--- config.mk ---
export PLATFORM = ihp-sg13g2
export DESIGN_NAME = seg7_scan_ctrl
export DESIGN_NICKNAME = d
export VERILOG_FILES = /design/src/rtl/seg7_scan_ctrl.sv
export SDC_FILE = /design/constraint.sdc
export NUM_CORES = 1
export LEC_CHECK = 0
export ABC_AREA = 1
export BUFFER_PORTS_ARGS = -buffer_cell sg13g2_buf_4
export CORE_UTILIZATION = 40
export DETAILED_ROUTE_END_ITERATION = 8
export GPL_TIMING_DRIVEN = 0
export SLEW_MARGIN = 40
export SYNTH_ARGS = -nofsm -noshare
export SYNTH_HDL_FRONTEND = slang
export SYNTH_SLANG_ARGS = --single-unit
--- constraint.sdc ---
create_clock -name clk -period 1.05 [get_ports clk]
set_input_delay 0.0525 -clock clk [delete_from_list [all_inputs] [get_ports clk]]
set_output_delay 0.0525 -clock clk [all_outputs]
set_load 0.02 [all_outputs]
--- src/rtl/seg7_scan_ctrl.sv ---
// Four-digit multiplexed 7-segment scan controller with a frame-synchronised display update.
// Optional leading-zero suppression is enabled by defining LEADING_ZERO_BLANK_EN.
module seg7_scan_ctrl #(
    parameter int DWELL_CYC = 62500,
    parameter int BLANK_CYC = 500
) (
    input  logic        clk,
    input  logic        rst_n,
    input  logic        wr_en,
    input  logic [15:0] wr_data,
    input  logic [3:0]  dp_in,
    output logic        wr_ready,
    output logic [3:0]  select,
    output logic [7:0]  selectout,
    output logic        frame_tick
);

    localparam int CNT_MAX = (DWELL_CYC > BLANK_CYC) ? DWELL_CYC : BLANK_CYC;
    localparam int CNT_W   = (CNT_MAX > 1) ? $clog2(CNT_MAX) : 1;
    localparam logic [CNT_W-1:0] BLANK_LAST = CNT_W'(BLANK_CYC - 1);
    localparam logic [CNT_W-1:0] DWELL_LAST = CNT_W'(DWELL_CYC - 1);

    typedef enum logic {
        ST_BLANK,
        ST_SHOW
    } state_t;

    state_t           state_q, state_d;
    logic [1:0]       idx_q, idx_d;
    logic [CNT_W-1:0] cnt_q, cnt_d;
    logic             pend_q, pend_d;
    logic [15:0]      pend_data_q, pend_data_d;
    logic [15:0]      disp_q, disp_d;

    logic [3:0] digit_val;
    logic [6:0] seg_raw;
    logic [6:0] seg;
    logic       suppress;
    logic       show;

    always_ff @(posedge clk or negedge rst_n) begin
        if (!rst_n) begin
            state_q     <= ST_BLANK;
            idx_q       <= 2'd0;
            cnt_q       <= '0;
            pend_q      <= 1'b0;
            pend_data_q <= 16'h0000;
            disp_q      <= 16'hFFFF;
        end else begin
            state_q     <= state_d;
            idx_q       <= idx_d;
            cnt_q       <= cnt_d;
            pend_q      <= pend_d;
            pend_data_q <= pend_data_d;
            disp_q      <= disp_d;
        end
    end

    always_comb begin
        state_d = state_q;
        idx_d   = idx_q;
        cnt_d   = cnt_q + CNT_W'(1);
        case (state_q)
            ST_BLANK: begin
                if (cnt_q == BLANK_LAST) begin
                    state_d = ST_SHOW;
                    cnt_d   = '0;
                end
            end
            ST_SHOW: begin
                if (cnt_q == DWELL_LAST) begin
                    state_d = ST_BLANK;
                    cnt_d   = '0;
                    idx_d   = idx_q + 2'd1;
                end
            end
            default: begin
                state_d = ST_BLANK;
                cnt_d   = '0;
            end
        endcase
    end

    assign frame_tick = (state_q == ST_SHOW) && (idx_q == 2'd3) && (cnt_q == DWELL_LAST);
    assign wr_ready   = ~pend_q;

    // Commit and accept are exclusive because wr_ready is low whenever something is pending.
    always_comb begin
        pend_d      = pend_q;
        pend_data_d = pend_data_q;
        disp_d      = disp_q;
        if (frame_tick && pend_q) begin
            disp_d = pend_data_q;
            pend_d = 1'b0;
        end else if (wr_en && wr_ready) begin
            pend_d      = 1'b1;
            pend_data_d = wr_data;
        end
    end

    always_comb begin
        digit_val = disp_q[idx_q*4 +: 4];
        case (digit_val)
            4'd0:    seg_raw = 7'h40;
            4'd1:    seg_raw = 7'h79;
            4'd2:    seg_raw = 7'h24;
            4'd3:    seg_raw = 7'h30;
            4'd4:    seg_raw = 7'h19;
            4'd5:    seg_raw = 7'h12;
            4'd6:    seg_raw = 7'h02;
            4'd7:    seg_raw = 7'h78;
            4'd8:    seg_raw = 7'h00;
            4'd9:    seg_raw = 7'h10;
            default: seg_raw = 7'h7F;
        endcase
    end

`ifdef LEADING_ZERO_BLANK_EN
    // A digit is suppressed when it and every digit to its left are zero; digit0 always shows.
    always_comb begin
        case (idx_q)
            2'd3:    suppress = (disp_q[15:12] == 4'h0);
            2'd2:    suppress = (disp_q[15:8] == 8'h00);
            2'd1:    suppress = (disp_q[15:4] == 12'h000);
            default: suppress = 1'b0;
        endcase
    end
`else
    assign suppress = 1'b0;
`endif

    assign seg       = suppress ? 7'h7F : seg_raw;
    assign show      = (state_q == ST_SHOW);
    assign select    = show ? ~(4'b0001 << idx_q) : 4'b1111;
    assign selectout = show ? {~dp_in[idx_q], seg} : 8'hFF;

endmodule

==> flow_summary.html, run 1 <==
<table>
<tr><th>Metric</th><th>Value</th></tr>
<tr><th colspan="2">Setup path</th></tr>
<tr><td>Required @ worst endpoint</td><td>1000 ps</td></tr>
<tr><td>Data arrival time of the critical path</td><td>1280 ps</td></tr>
<tr><td>Crit path max fanout</td><td>5</td></tr>
<tr><td>Critical setup path kind</td><td>flop to primary output</td></tr>
<tr><td>Sort of element at the start of the critical path</td><td>flop</td></tr>
<tr><td>Crit path capture type</td><td>primary output</td></tr>
<tr><th colspan="2">Yosys</th></tr>
<tr><td>Post-synth top flop</td><td>sg13g2_dfrbpq_1</td></tr>
<tr><td>Synth Warn #</td><td>1</td></tr>
<tr><td>Post-Synthesis Cell Area</td><td>0.004447 mm2</td></tr>
<tr><td>Most area-consuming cells after synthesis</td><td>sg13g2_dfrbpq_1, sg13g2_nand2_1, sg13g2_mux2_1</td></tr>
<tr><td>Synth cell count leaders</td><td>sg13g2_dfrbpq_1, sg13g2_nand2_1, sg13g2_nor2_1</td></tr>
<tr><td>Syn avg cell area</td><td>17.37 um2</td></tr>
<tr><td>Share of Yosys cell area claimed by the top area cell type</td><td>57.28%</td></tr>
<tr><td>Cell taking the most area after synthesis</td><td>sg13g2_dfrbpq_1</td></tr>
<tr><td>Sequential element share of the synthesized area</td><td>57.28%</td></tr>
<tr><td>Number of instances in the synthesized netlist</td><td>256</td></tr>
<tr><td>Most repeated cell in the gate-level netlist after synthesis</td><td>sg13g2_dfrbpq_1</td></tr>
<tr><td>Count of distinct cell types in the synthesized netlist</td><td>28</td></tr>
<tr><td>Number of register bits inferred by synthesis</td><td>52</td></tr>
<tr><td>Nets in the synthesized netlist</td><td>279</td></tr>
<tr><th colspan="2">Timing</th></tr>
<tr><td>Top achievable clock speed</td><td>749.7 MHz</td></tr>
<tr><td>Final cycle utilization of the critical path</td><td>127.0%</td></tr>
<tr><td>Max-Slew Margin vs Limit</td><td>90.48%</td></tr>
<tr><td>Final worst path period need</td><td>1334 ps</td></tr>
<tr><td>Layout Skew</td><td>4.648 ps</td></tr>
<tr><td>Max Slew Vio Count</td><td>0</td></tr>
<tr><td>Final hold slack</td><td>19.59 ps</td></tr>
<tr><td>Max-fanout violation count</td><td>0</td></tr>
<tr><td>Worst Setup Slack, final</td><td>-283.9 ps</td></tr>
<tr><td>Setup repair after global routing missed its margin</td><td>true</td></tr>
<tr><td>Count of endpoints failing setup in the final report</td><td>32</td></tr>
<tr><td>Slew at the pin closest to its max-slew limit</td><td>238.6 ps</td></tr>
<tr><td>Final hold violations</td><td>0</td></tr>
<tr><th colspan="2">Pwr</th></tr>
<tr><td>Power density relative to cell area</td><td>669.9 mW/mm2</td></tr>
<tr><td>Total power after layout</td><td>4.017 mW</td></tr>
<tr><td>Static leakage power</td><td>334.6 nW</td></tr>
<tr><td>Max IR drop VDD</td><td>5416 uV</td></tr>
<tr><th colspan="2">Placement</th></tr>
<tr><td>Area after DPL</td><td>0.005057 mm2</td></tr>
<tr><td>Global placer's final weighted congestion</td><td>0.4699</td></tr>
<tr><td>Number of I/O port buffers</td><td>36</td></tr>
<tr><td>Half-perimeter wire length after placement</td><td>5.888 mm</td></tr>
<tr><th colspan="2">Global routing</th></tr>
<tr><td>Largest net degree at the start of global routing</td><td>9</td></tr>
<tr><td>Wire length of the first global-routing pass</td><td>13.02 mm</td></tr>
<tr><td>Via count of the first global-routing pass</td><td>2036</td></tr>
<tr><td>GR Overflow Total</td><td>0</td></tr>
<tr><td>Total track usage</td><td>5.920%</td></tr>
<tr><td>Initial antenna violation count</td><td>0</td></tr>
<tr><th colspan="2">Floorplan</th></tr>
<tr><td>Area of the core region</td><td>0.01073 mm2</td></tr>
<tr><td>Rows</td><td>27</td></tr>
<tr><td># Taps</td><td>0</td></tr>
<tr><td>Die Span X</td><td>140.4 um</td></tr>
<tr><td>Overall die area</td><td>0.01972 mm2</td></tr>
<tr><td>Count of pins on the block boundary</td><td>37</td></tr>
<tr><td>Die outline height</td><td>140.4 um</td></tr>
<tr><td>Starting density of the core</td><td>41.45%</td></tr>
<tr><th colspan="2">Drt</th></tr>
<tr><td>Final routed DRC violation total</td><td>0</td></tr>
<tr><td>Average wire per standard cell</td><td>22.66 um</td></tr>
<tr><td>Number of design-rule violations left by the first detailed-router iteration</td><td>148</td></tr>
<tr><td>Final wirelength</td><td>8.565 mm</td></tr>
<tr><td>Average via count per standard cell</td><td>5.563</td></tr>
<tr><td>First-pass iteration count of the detailed router</td><td>4</td></tr>
<tr><td>Total via count after detailed routing</td><td>2103</td></tr>
<tr><td>Antenna-violating nets left</td><td>0</td></tr>
<tr><th colspan="2">Clock tree</th></tr>
<tr><td>Clk Latency, worst-skew pair</td><td>230 ps</td></tr>
<tr><td>Clk sinks</td><td>52</td></tr>
<tr><td>Root buffer selected by CTS</td><td>sg13g2_buf_4</td></tr>
<tr><td>TritonCTS clock tree</td><td>done</td></tr>
<tr><td>TritonCTS buffer count</td><td>9</td></tr>
<tr><td>CTS clk-pin slew, worst paths</td><td>50 ps</td></tr>
<tr><td>H-tree depth</td><td>3</td></tr>
<tr><td>Max clock buf depth</td><td>2</td></tr>
<tr><th colspan="2">Layout</th></tr>
<tr><td>Layout cell share with drive strength beyond 1</td><td>30.16%</td></tr>
<tr><td>Inserted Diodes</td><td>0</td></tr>
<tr><td>Relative area change from synthesis to final layout</td><td>34.84%</td></tr>
<tr><td>Final Instance Area</td><td>0.005997 mm2</td></tr>
<tr><td>Final core occ</td><td>55.89%</td></tr>
<tr><td>Final net count</td><td>399</td></tr>
<tr><th colspan="2">Job</th></tr>
<tr><td>Total of max-cap violations</td><td>0</td></tr>
<tr><th colspan="2">Min path</th></tr>
<tr><td>Min-delay worst type</td><td>input port to flop</td></tr>
<tr><th colspan="2">Outcome</th></tr>
<tr><td>Run status</td><td>complete, but fails checks</td></tr>
<tr><td>Violated checks</td><td>setup timing</td></tr>
</table>
-- final timing paths --
| kind | from | endpoint | slack, ps | cells past startpoint |
|---|---|---|---|---|
| worst max-delay path | idx_q[1] | selectout[1] | -280 | 11 |
| worst min-delay path | wr_data[5] | pend_data_q[5] | 20 | 2 |
| worst max register to register | cnt_q[2] | disp_q[13] | -240 | 9 |
| worst min register to register | pend_data_q[10] | disp_q[10] | 280 | 1 |
| max in group asynchronous | rst_n | disp_q[11] | 320 | 4 |
| min in group asynchronous | rst_n | pend_q | 190 | 2 |
-- power breakdown --
| group | switching, mW | total [mW] | internal (mW) |
|---|---|---|---|
| logic | 0.0761 | 0.262 | 0.186 |
| registers | 0.0832 | 3.03 | 2.94 |
| clock network | 0.401 | 0.729 | 0.327 |
-- cell families after synthesis --
group                     share of synthesized area, %
muxes                                            6.528
AOI/OAI and AO/OA                                7.260
and+or+nand+nor                                  22.15
DFF                                              57.28
buffers and inverters                            5.141
xor gates and xnor gates                         1.632
-- sequential cells by signal, summed over array words and instances (netlist names) --
| name | count |
|---|---|
| disp_q | 16 |
| idx_q | 2 |
| pend_q | 1 |
| show | 1 |
| cnt_q | 16 |
| pend_data_q | 16 |
-- layout make-up --
type / instances / area (um2)
Buffer: 5 / 65.32
Multi-Input combinational cell: 170 / 1785
Clock inverter: 4 / 21.77
Clock buffer: 9 / 130.6
Inverter: 29 / 181.4
Sequential cell: 52 / 2562
Fill cell: 582 / 4732
Timing Repair Buffer: 109 / 1250
-- metal layers --
metal | vias up | routed length (um) | track usage [%]
Metal4 | 0 | 215 | 0
Metal1 | 1130 | - | -
Metal5 | - | 0 | 0
Metal2 | 926 | 5290 | 16.58
Metal3 | 47 | 3058 | 8.136
-- critical path, cell delays in order, from the launching register on --
cell and delay, ps:
sg13g2_dfrbpq_2 230, sg13g2_inv_4 40, sg13g2_nor2_2 90, sg13g2_buf_1 100, sg13g2_nand2b_1 50, sg13g2_o21ai_1 50, sg13g2_nor2b_2 90, sg13g2_buf_1 80
sg13g2_nand2_1 40, sg13g2_inv_1 30, sg13g2_o21ai_1 110, sg13g2_buf_4 130
-- layout by cell type, fill, tap and decap left out, types with 2 or more instances in the layout --
cell type	instances
sg13g2_nand3_1	11
sg13g2_inv_2	7
sg13g2_nor3_2	7
sg13g2_nand4_1	4
sg13g2_dfrbpq_2	8
sg13g2_dfrbpq_1	44
sg13g2_buf_2	8
sg13g2_nor2_2	8
sg13g2_inv_1	24
sg13g2_nor2_1	22
sg13g2_buf_1	48
sg13g2_mux2_1	16
sg13g2_dlygate4sd3_1	14
sg13g2_nor2b_2	3
sg13g2_buf_4	50
sg13g2_nor4_2	3
sg13g2_and2_1	2
sg13g2_nand2_2	12
sg13g2_xnor2_1	4
sg13g2_inv_4	2
sg13g2_nand2b_1	3
sg13g2_buf_8	3
sg13g2_a21oi_1	2
sg13g2_o21ai_1	27
sg13g2_nor3_1	8
sg13g2_a22oi_1	3
sg13g2_nand2_1	30
-- metrics by stage --
stage	TNS (ps)	worst slack, ps	std cells
floorplan	-25.91	-25.91	256
global placement	-4762	-254.2	292
detailed placement	-8679	-328.6	304
CTS	-6362	-289.1	351
global route	-8878	-394.6	378
finish	-5823	-283.9	378
-- timing repair --
| action | CTS | global route |
|---|---|---|
| hold buffers | 1 | 13 |
| endpoints found under the setup margin | 48 | 50 |
| hold endpoints to repair | 1 | 13 |
| pin swaps | 15 | 18 |
| resized for setup | 33 | 20 |
| setup buffers | 38 | 15 |
(Power assumes the default switching activity.)
==> inputs of run 2 (changes only) <==
Settings changed: CORE_ASPECT_RATIO set to 0.8, CORE_UTILIZATION 40 to 45, PLACE_DENSITY set to 0.69.
==> run 2 against run 1 <==
Net effect:
- the run still ends with setup timing unresolved
- setup slack got worse by 23 ps
- register-to-register slack improved by 30 ps
- critical path depth fell by 1
- combinational power barely moved
- hold slack improved by 98 ps
- non-clock buffer count rose by 1
- wire length rose by 7.3%
- first-iteration DRC count fell by 29%
- cell count rose by 0.26%
- via count rose by 4.3%
- sequential cell count did not move
- highest routed layer unchanged
==> flow_summary.html, run 2 (synthesized netlist as in run 1, its figures left out) <==
<table>
<tr><th>Metric</th><th>Value</th></tr>
<tr><th colspan="2">Drt</th></tr>
<tr><td>First-pass iteration count of the detailed router</td><td>4 (unchanged)</td></tr>
<tr><td>Final wirelength</td><td>9.187 mm (+7.3%)</td></tr>
<tr><td>Final routed DRC violation total</td><td>0 (unchanged)</td></tr>
<tr><td>Number of design-rule violations left by the first detailed-router iteration</td><td>105 (-29%)</td></tr>
<tr><td>Average via count per standard cell</td><td>5.789 (+4.1%)</td></tr>
<tr><td>Average wire per standard cell</td><td>24.24 um (+7.0%)</td></tr>
<tr><td>Total via count after detailed routing</td><td>2194 (+4.3%)</td></tr>
<tr><td>Antenna-violating nets left</td><td>0 (unchanged)</td></tr>
<tr><th colspan="2">Clock tree</th></tr>
<tr><td>TritonCTS buffer count</td><td>9 (unchanged)</td></tr>
<tr><td>CTS clk-pin slew, worst paths</td><td>50 ps (about the same)</td></tr>
<tr><td>Clk sinks</td><td>52 (unchanged)</td></tr>
<tr><td>H-tree depth</td><td>3 (unchanged)</td></tr>
<tr><td>TritonCTS clock tree</td><td>done</td></tr>
<tr><td>Root buffer selected by CTS</td><td>sg13g2_buf_4</td></tr>
<tr><td>Clk Latency, worst-skew pair</td><td>230 ps (about the same)</td></tr>
<tr><td>Max clock buf depth</td><td>2 (unchanged)</td></tr>
<tr><th colspan="2">Layout</th></tr>
<tr><td>Final Instance Area</td><td>0.006214 mm2 (+3.6%)</td></tr>
<tr><td>Final net count</td><td>400 (+0.25%)</td></tr>
<tr><td>Cell Count, Final, Fillers Out</td><td>379 (+0.26%)</td></tr>
<tr><td>Leading cell types in the layout, fill and taps excluded</td><td>sg13g2_buf_4, sg13g2_dfrbpq_1, sg13g2_buf_1</td></tr>
<tr><td>Relative area change from synthesis to final layout</td><td>39.74%</td></tr>
<tr><td>Layout cell share with drive strength beyond 1</td><td>32.72% (+2.6 points)</td></tr>
<tr><td>Most common library cell in the layout ignoring fill and taps</td><td>sg13g2_buf_4</td></tr>
<tr><td>Inserted Diodes</td><td>0 (unchanged)</td></tr>
<tr><td>Final core occ</td><td>64.46% (+8.6 points)</td></tr>
<tr><td>Largest registers</td><td>cnt_q x16, disp_q x16, pend_data_q x16</td></tr>
<tr><td>Number of filler cells placed in the layout</td><td>467 (-20%)</td></tr>
<tr><th colspan="2">Placement</th></tr>
<tr><td>Global placer's final weighted congestion</td><td>0.4743 (+0.94%)</td></tr>
<tr><td>Placed insts</td><td>304 (unchanged)</td></tr>
<tr><td>Half-perimeter wire length after placement</td><td>5.974 mm (+1.5%)</td></tr>
<tr><td>Area after DPL</td><td>0.005057 mm2 (unchanged)</td></tr>
<tr><td>Number of I/O port buffers</td><td>36 (unchanged)</td></tr>
<tr><th colspan="2">Timing</th></tr>
<tr><td>Final hold slack</td><td>118.0 ps (+98.37 ps)</td></tr>
<tr><td>Worst Setup Slack, final</td><td>-306.9 ps (-22.96 ps)</td></tr>
<tr><td>Layout Skew</td><td>5.259 ps (+0.6108 ps)</td></tr>
<tr><td>Slew at the pin closest to its max-slew limit</td><td>250.0 ps (+11.36 ps)</td></tr>
<tr><td>Final worst path period need</td><td>1357 ps (+22.95 ps)</td></tr>
<tr><td>Final hold violations</td><td>0 (unchanged)</td></tr>
<tr><td>Top achievable clock speed</td><td>737.0 MHz (-1.7%)</td></tr>
<tr><td>Count of endpoints failing setup in the final report</td><td>33 (+3.1%)</td></tr>
<tr><td>Max-fanout violation count</td><td>0 (unchanged)</td></tr>
<tr><td>Max Slew Vio Count</td><td>0 (unchanged)</td></tr>
<tr><td>Max-Slew Margin vs Limit</td><td>90.03% (-0.45 points)</td></tr>
<tr><td>Final cycle utilization of the critical path</td><td>129.2% (+2.2 points)</td></tr>
<tr><td>Setup repair after global routing missed its margin</td><td>true</td></tr>
<tr><th colspan="2">Setup path</th></tr>
<tr><td>Worst setup startpoint</td><td>idx_q[1]</td></tr>
<tr><td>Worst Reg2Reg Path Length in Cells</td><td>10 (+1)</td></tr>
<tr><td>Crit path capture type</td><td>primary output</td></tr>
<tr><td>Data arrival time of the critical path</td><td>1300 ps (+20 ps)</td></tr>
<tr><td>Setup crit end</td><td>selectout[3]</td></tr>
<tr><td>Critical setup path kind</td><td>flop to primary output</td></tr>
<tr><td>Register-to-register setup slack</td><td>-210 ps (+30 ps)</td></tr>
<tr><td>Required @ worst endpoint</td><td>1000 ps (about the same)</td></tr>
<tr><td>Sort of element at the start of the critical path</td><td>flop</td></tr>
<tr><td>End of the worst register-to-register path</td><td>disp_q[7]</td></tr>
<tr><td>Critical register-to-register path startpoint</td><td>cnt_q[10]</td></tr>
<tr><td>Crit path max fanout</td><td>5 (unchanged)</td></tr>
<tr><th colspan="2">Pwr</th></tr>
<tr><td>Part of the total power dissipated in combinational logic</td><td>6.5% (about the same)</td></tr>
<tr><td>Total power after layout</td><td>4.033 mW (+0.38%)</td></tr>
<tr><td>Static leakage power</td><td>260.6 nW (-22%)</td></tr>
<tr><td>Clock Power Share</td><td>18.5% (+0.4 points)</td></tr>
<tr><td>Power density relative to cell area</td><td>648.9 mW/mm2 (-3.1%)</td></tr>
<tr><td>Net load switching power</td><td>0.5750 mW (+2.6%)</td></tr>
<tr><td>Fraction of power spent switching nets</td><td>14.26% (+0.31 points)</td></tr>
<tr><td>Flop pwr share</td><td>75.0% (-0.3 points)</td></tr>
<tr><td>Max IR drop VDD</td><td>9047 uV (+67%)</td></tr>
<tr><td>Internal portion of total power</td><td>3.457 mW (about the same)</td></tr>
<tr><th colspan="2">Global routing</th></tr>
<tr><td>Total track usage</td><td>6.637% (+0.72 points)</td></tr>
<tr><td>Initial antenna violation count</td><td>0 (unchanged)</td></tr>
<tr><td>Via count of the first global-routing pass</td><td>2196 (+7.9%)</td></tr>
<tr><td>GR Overflow Total</td><td>0 (unchanged)</td></tr>
<tr><td>Largest net degree at the start of global routing</td><td>9 (unchanged)</td></tr>
<tr><td>Wire length of the first global-routing pass</td><td>13.62 mm (+4.6%)</td></tr>
<tr><th colspan="2">Outcome</th></tr>
<tr><td>Violated checks</td><td>setup timing</td></tr>
<tr><td>Run status</td><td>complete, but fails checks</td></tr>
<tr><th colspan="2">Floorplan</th></tr>
<tr><td>Overall die area</td><td>0.01811 mm2 (-8.2%)</td></tr>
<tr><td>Die outline height</td><td>123.9 um (-12%)</td></tr>
<tr><td>Count of pins on the block boundary</td><td>37 (unchanged)</td></tr>
<tr><td>Area of the core region</td><td>0.009640 mm2 (-10%)</td></tr>
<tr><td>Die Span X</td><td>146.1 um (+4.1%)</td></tr>
<tr><td># Taps</td><td>0 (unchanged)</td></tr>
<tr><td>Rows</td><td>23 (-15%)</td></tr>
<tr><td>Starting density of the core</td><td>46.13% (+4.7 points)</td></tr>
<tr><th colspan="2">Min path</th></tr>
<tr><td>Min-delay worst type</td><td>input port to flop</td></tr>
<tr><th colspan="2">Job</th></tr>
<tr><td>Total of max-cap violations</td><td>0 (unchanged)</td></tr>
</table>
[run 2: per-layer routing]
| layer | GRT usage [%] | vias up | share of wire, % | wire length [um] |
|---|---|---|---|---|
| Metal4 | 0.3052 | 0 | 4.0 | 369 |
| Metal2 | 15.54 | 990 | 52 | 4757 |
| Metal1 | - | 1139 | - | - |
| Metal5 | 0 | - | 0 | 0 |
| Metal3 | 11.23 | 65 | 44 | 4061 |
[run 2: cell type report]
| class | count | area [um2] | share of cell area [%] |
|---|---|---|---|
| buffer | 5 | 94.35 | 1.518 |
| clock buffer | 9 | 130.6 | 2.102 |
| clock inverter | 4 | 21.77 | 0.3504 |
| inverter | 29 | 185.1 | 2.978 |
| multi-input combinational | 170 | 1831 | 29.46 |
| sequential | 52 | 2558 | 41.17 |
| timing repair buffer | 110 | 1393 | 22.42 |
[run 2: critical path, stage by stage, from the launching register on]
cell and delay [ps]:
sg13g2_dfrbpq_2 220, sg13g2_inv_4 40, sg13g2_nand2_2 60, sg13g2_inv_4 40, sg13g2_a22oi_1 100, sg13g2_nor2b_2 200
sg13g2_inv_2 50, sg13g2_nand2_1 40, sg13g2_nand4_1 140, sg13g2_nand3_1 80, sg13g2_buf_4 110
[run 2: worst min path at each step]
stage                      from         endpoint  slack (ps)  cells past startpoint
global route              wr_en           pend_q         120                      5
CTS                 wr_data[12]  pend_data_q[12]         0.3                      2
floorplan                 rst_n         cnt_q[0]         150                      0
global placement    wr_data[10]  pend_data_q[10]         250                      2
detailed placement  wr_data[11]  pend_data_q[11]         250                      2
finish                    wr_en           pend_q         120                      5
[run 2: power groups by stage]
stage,Sequential [mW],Combinational (mW),Clock [mW]
finish,3.02,0.260,0.748
global route,3.04,0.283,0.842
CTS,3.03,0.240,0.759
detailed placement,3.06,0.220,0
global placement,3.06,0.206,0
floorplan,3.03,0.129,0
[run 2: what timing repair did]
| item | in CTS | in global routing |
|---|---|---|
| hold buffers | 8 | 8 |
| setup endpoints to repair | 50 | 51 |
| setup buffers | 27 | 21 |
| pin swaps | 22 | 21 |
| hold endpoints to repair | 8 | 8 |
| resized for setup | 36 | 40 |
[run 2: per-stage QoR]
stage               setup TNS (ps)  worst slack [ps]
global route                -10270            -431.0
detailed placement           -9911            -376.8
global placement             -5516            -236.9
CTS                          -5471            -291.1
floorplan                   -25.91            -25.91
finish                       -6180            -306.9
==> inputs of run 3 (changes only) <==
--- a/config.mk
+++ b/config.mk
@@ -13,2 +13,3 @@
 export GPL_TIMING_DRIVEN = 0
+export MAX_ROUTING_LAYER = Metal4
 export PLACE_DENSITY = 0.69
==> constraint.sdc (replaced) <==
create_clock -name clk -period 1.05 [get_ports clk]
set_input_delay 0.315 -clock clk [delete_from_list [all_inputs] [get_ports clk]]
set_output_delay 0.315 -clock clk [all_outputs]
set_load 0.02 [all_outputs]
==> run 3 against run 2 <==
Net effect:
- the run still ends with setup timing unresolved
- cell count fell by 0.53%
- largest cell class unchanged
- first-iteration DRC count down 16%
- sequential power about the same
- sequential cell count stayed put
- wire length down 4.4%
- via count is 1.8% lower
- largest power group unchanged
- total power rose by 0.42%
- setup slack got worse by 290 ps
==> flow_summary.html, run 3 (synthesized netlist as in run 1, its figures left out) <==
<table>
<tr><th>Metric</th><th>Value</th></tr>
<tr><th colspan="2">Timing</th></tr>
<tr><td>Setup repair after global routing missed its margin</td><td>true</td></tr>
<tr><td>Count of endpoints failing setup in the final report</td><td>39 (+18%)</td></tr>
<tr><td>Final worst path period need</td><td>1645 ps (+288.1 ps)</td></tr>
<tr><td>Max-Slew Margin vs Limit</td><td>90.32% (+0.29 points)</td></tr>
<tr><td>Layout Skew</td><td>6.292 ps (+1.033 ps)</td></tr>
<tr><td>Final hold slack</td><td>257.9 ps (+139.9 ps)</td></tr>
<tr><td>Final cycle utilization of the critical path</td><td>156.7% (+27 points)</td></tr>
<tr><td>Final hold violations</td><td>0 (unchanged)</td></tr>
<tr><td>Max Slew Vio Count</td><td>0 (unchanged)</td></tr>
<tr><td>Slew at the pin closest to its max-slew limit</td><td>242.8 ps (-7.182 ps)</td></tr>
<tr><td>Worst Setup Slack, final</td><td>-595.0 ps (-288.1 ps)</td></tr>
<tr><td>Top achievable clock speed</td><td>607.9 MHz (-18%)</td></tr>
<tr><td>Max-fanout violation count</td><td>0 (unchanged)</td></tr>
<tr><th colspan="2">Clock tree</th></tr>
<tr><td>H-tree depth</td><td>3 (unchanged)</td></tr>
<tr><td>Root buffer selected by CTS</td><td>sg13g2_buf_4</td></tr>
<tr><td>Post-CTS Hold Buffers</td><td>0 (-8)</td></tr>
<tr><td>TritonCTS clock tree</td><td>done</td></tr>
<tr><td>Max clock buf depth</td><td>2 (unchanged)</td></tr>
<tr><td>Clk Latency, worst-skew pair</td><td>250 ps (+20 ps)</td></tr>
<tr><td>TritonCTS buffer count</td><td>9 (unchanged)</td></tr>
<tr><td>Clk sinks</td><td>52 (unchanged)</td></tr>
<tr><td>CTS clk-pin slew, worst paths</td><td>50 ps (about the same)</td></tr>
<tr><th colspan="2">Drt</th></tr>
<tr><td>Average via count per standard cell</td><td>5.714 (-1.3%)</td></tr>
<tr><td>Antenna-violating nets left</td><td>0 (unchanged)</td></tr>
<tr><td>Total via count after detailed routing</td><td>2154 (-1.8%)</td></tr>
<tr><td>Average wire per standard cell</td><td>23.29 um (-3.9%)</td></tr>
<tr><td>Final routed DRC violation total</td><td>0 (unchanged)</td></tr>
<tr><td>First-pass iteration count of the detailed router</td><td>4 (unchanged)</td></tr>
<tr><td>Final wirelength</td><td>8.780 mm (-4.4%)</td></tr>
<tr><td>Number of design-rule violations left by the first detailed-router iteration</td><td>88 (-16%)</td></tr>
<tr><th colspan="2">Setup path</th></tr>
<tr><td>Crit path max fanout</td><td>5 (unchanged)</td></tr>
<tr><td>Worst path buffer plus inverter count</td><td>4 (unchanged)</td></tr>
<tr><td>Top cell family by delay on the critical path</td><td>simple AND/OR/NAND/NOR gates</td></tr>
<tr><td>Worst setup startpoint</td><td>idx_q[1]</td></tr>
<tr><td>Data arrival time of the critical path</td><td>1330 ps (+30 ps)</td></tr>
<tr><td>Delay contributed by the slowest stage of the critical path</td><td>230 ps (about the same)</td></tr>
<tr><td>Critical register-to-register path startpoint</td><td>cnt_q[4]</td></tr>
<tr><td>Required @ worst endpoint</td><td>730 ps (-270 ps)</td></tr>
<tr><td>Crit path capture type</td><td>primary output</td></tr>
<tr><td>Worst-path cell with the longest stage delay</td><td>sg13g2_dfrbpq_2</td></tr>
<tr><td>Critical setup path kind</td><td>flop to primary output</td></tr>
<tr><td>Sort of element at the start of the critical path</td><td>flop</td></tr>
<tr><td>Critical path cell sequence</td><td>inv_4 -&gt; nor2_2 -&gt; nand2b_1 -&gt; o21ai_1 -&gt; nor3_2 -&gt; buf_1 -&gt; nor2_2 -&gt; inv_2 -&gt; o21ai_1 -&gt; buf_4</td></tr>
<tr><th colspan="2">Layout</th></tr>
<tr><td>Relative area change from synthesis to final layout</td><td>38.15%</td></tr>
<tr><td>Cell Count, Final, Fillers Out</td><td>377 (-0.53%)</td></tr>
<tr><td>Inserted Diodes</td><td>0 (unchanged)</td></tr>
<tr><td>Layout cell share with drive strength beyond 1</td><td>36.07% (+3.4 points)</td></tr>
<tr><td>Number of filler cells placed in the layout</td><td>489 (+4.7%)</td></tr>
<tr><td>Final Instance Area</td><td>0.006144 mm2 (-1.1%)</td></tr>
<tr><td>Leading cell types in the layout, fill and taps excluded</td><td>sg13g2_buf_1, sg13g2_buf_4, sg13g2_dfrbpq_1</td></tr>
<tr><td>Largest registers</td><td>cnt_q x16, disp_q x16, pend_data_q x16</td></tr>
<tr><td>Final net count</td><td>395 (-1.3%)</td></tr>
<tr><td>Most common library cell in the layout ignoring fill and taps</td><td>sg13g2_buf_1</td></tr>
<tr><th colspan="2">Floorplan</th></tr>
<tr><td>Overall die area</td><td>0.01811 mm2 (unchanged)</td></tr>
<tr><td>Rows</td><td>23 (unchanged)</td></tr>
<tr><td>Die outline height</td><td>123.9 um (unchanged)</td></tr>
<tr><td>Area of the core region</td><td>0.009640 mm2 (unchanged)</td></tr>
<tr><td>Starting density of the core</td><td>46.13% (unchanged)</td></tr>
<tr><td># Taps</td><td>0 (unchanged)</td></tr>
<tr><td>Die Span X</td><td>146.1 um (unchanged)</td></tr>
<tr><td>Count of pins on the block boundary</td><td>37 (unchanged)</td></tr>
<tr><th colspan="2">Pwr</th></tr>
<tr><td>Power density relative to cell area</td><td>659.1 mW/mm2 (+1.6%)</td></tr>
<tr><td>Total power after layout</td><td>4.049 mW (+0.42%)</td></tr>
<tr><td>Max IR drop VDD</td><td>6150 uV (-32%)</td></tr>
<tr><td>Static leakage power</td><td>259.7 nW (-0.35%)</td></tr>
<tr><th colspan="2">Outcome</th></tr>
<tr><td>Violated checks</td><td>setup timing</td></tr>
<tr><td>Run status</td><td>complete, but fails checks</td></tr>
<tr><th colspan="2">Global routing</th></tr>
<tr><td>Global routing Metal2 resource utilization</td><td>15.44% (-0.10 points)</td></tr>
<tr><td>Largest net degree at the start of global routing</td><td>9 (unchanged)</td></tr>
<tr><td>Routing layer with the top usage in global route</td><td>Metal2</td></tr>
<tr><td>GRT Metal4 Usage</td><td>0.02543% (-0.28 points)</td></tr>
<tr><td>Total track usage</td><td>9.146% (+2.5 points)</td></tr>
<tr><td>GR Overflow Total</td><td>0 (unchanged)</td></tr>
<tr><td>Initial antenna violation count</td><td>0 (unchanged)</td></tr>
<tr><td>Via count of the first global-routing pass</td><td>2207 (+0.50%)</td></tr>
<tr><td>Wire length of the first global-routing pass</td><td>13.33 mm (-2.2%)</td></tr>
<tr><td>Metal3 track demand over resource in global routing</td><td>11.29% (+0.058 points)</td></tr>
<tr><th colspan="2">Placement</th></tr>
<tr><td>Number of I/O port buffers</td><td>36 (unchanged)</td></tr>
<tr><td>Area after DPL</td><td>0.005108 mm2 (+1.0%)</td></tr>
<tr><td>Half-perimeter wire length after placement</td><td>5.998 mm (+0.41%)</td></tr>
<tr><td>Placed insts</td><td>304 (unchanged)</td></tr>
<tr><td>Global placer's final weighted congestion</td><td>0.5896 (+24%)</td></tr>
<tr><th colspan="2">Job</th></tr>
<tr><td>Total of max-cap violations</td><td>0 (unchanged)</td></tr>
<tr><th colspan="2">Min path</th></tr>
<tr><td>HP Start</td><td>wr_data[15]</td></tr>
<tr><td>Min-delay worst type</td><td>input port to flop</td></tr>
</table>
==> run 3: cell count changes in the layout (fill, tap and decap cells not counted), moves of 3 or more <==
cell / previous run / this run
sg13g2_buf_8: 6 / 11
sg13g2_nand2_1: 30 / 23
sg13g2_dfrbpq_1: 46 / 43
sg13g2_nand2_2: 12 / 19
sg13g2_dfrbpq_2: 6 / 9
sg13g2_dlygate4sd3_1: 16 / 0
sg13g2_buf_1: 44 / 57
==> run 3: worst paths after layout <==
kind / to / slack, ps / depth (start not counted)
max: selectout[2] / -590 / 10
min: pend_data_q[15] / 260 / 2
max reg2reg: disp_q[8] / -270 / 9
min reg2reg: disp_q[1] / 280 / 1
max in group asynchronous: disp_q[4] / 100 / 4
min in group asynchronous: pend_data_q[8] / 380 / 2
==> run 3: report_power, final <==
group	total (mW)	internal [mW]	switching (mW)
logic	0.223	0.156	0.0667
clock network	0.803	0.359	0.444
registers	3.02	2.94	0.0819
total	4.05	3.46	0.592
==> run 3: what timing repair did <==
item	CTS	global route
cloned	0	0
setup buffers	27	33
endpoints found under the setup margin	53	51
hold endpoints to repair	0	0
gates resized for setup	45	38
pin swaps	19	27
==> run 3: layer usage <==
metal | share of wire [%] | routed length [um]
Metal4 | 3.0 | 260
Metal5 | 0 | 0
Metal3 | 46 | 4014
Metal2 | 51 | 4504
==> run 3: final cells by class <==
cell class / count / area, um2 / share of cell area, %
clock inverter: 4 / 21.77 / 0.3544
buffer: 5 / 94.35 / 1.536
sequential: 52 / 2564 / 41.73
clock buffer: 12 / 152.4 / 2.481
timing repair buffer: 105 / 1276 / 20.76
inverter: 29 / 188.7 / 3.071
multi-input combinational: 170 / 1847 / 30.06
==> run 3: through the flow <==
step | setup WS, ps | TNS [ps] | util, %
after global routing | -722.9 | -14940 | 63.73
after detailed placement | -397.0 | -17570 | 52.98
after floorplan | -203.8 | -1286 | -
final | -595.0 | -10400 | 63.73
after global placement | -330.3 | -8160 | 52.08
after CTS | -570.9 | -9844 | 59.57
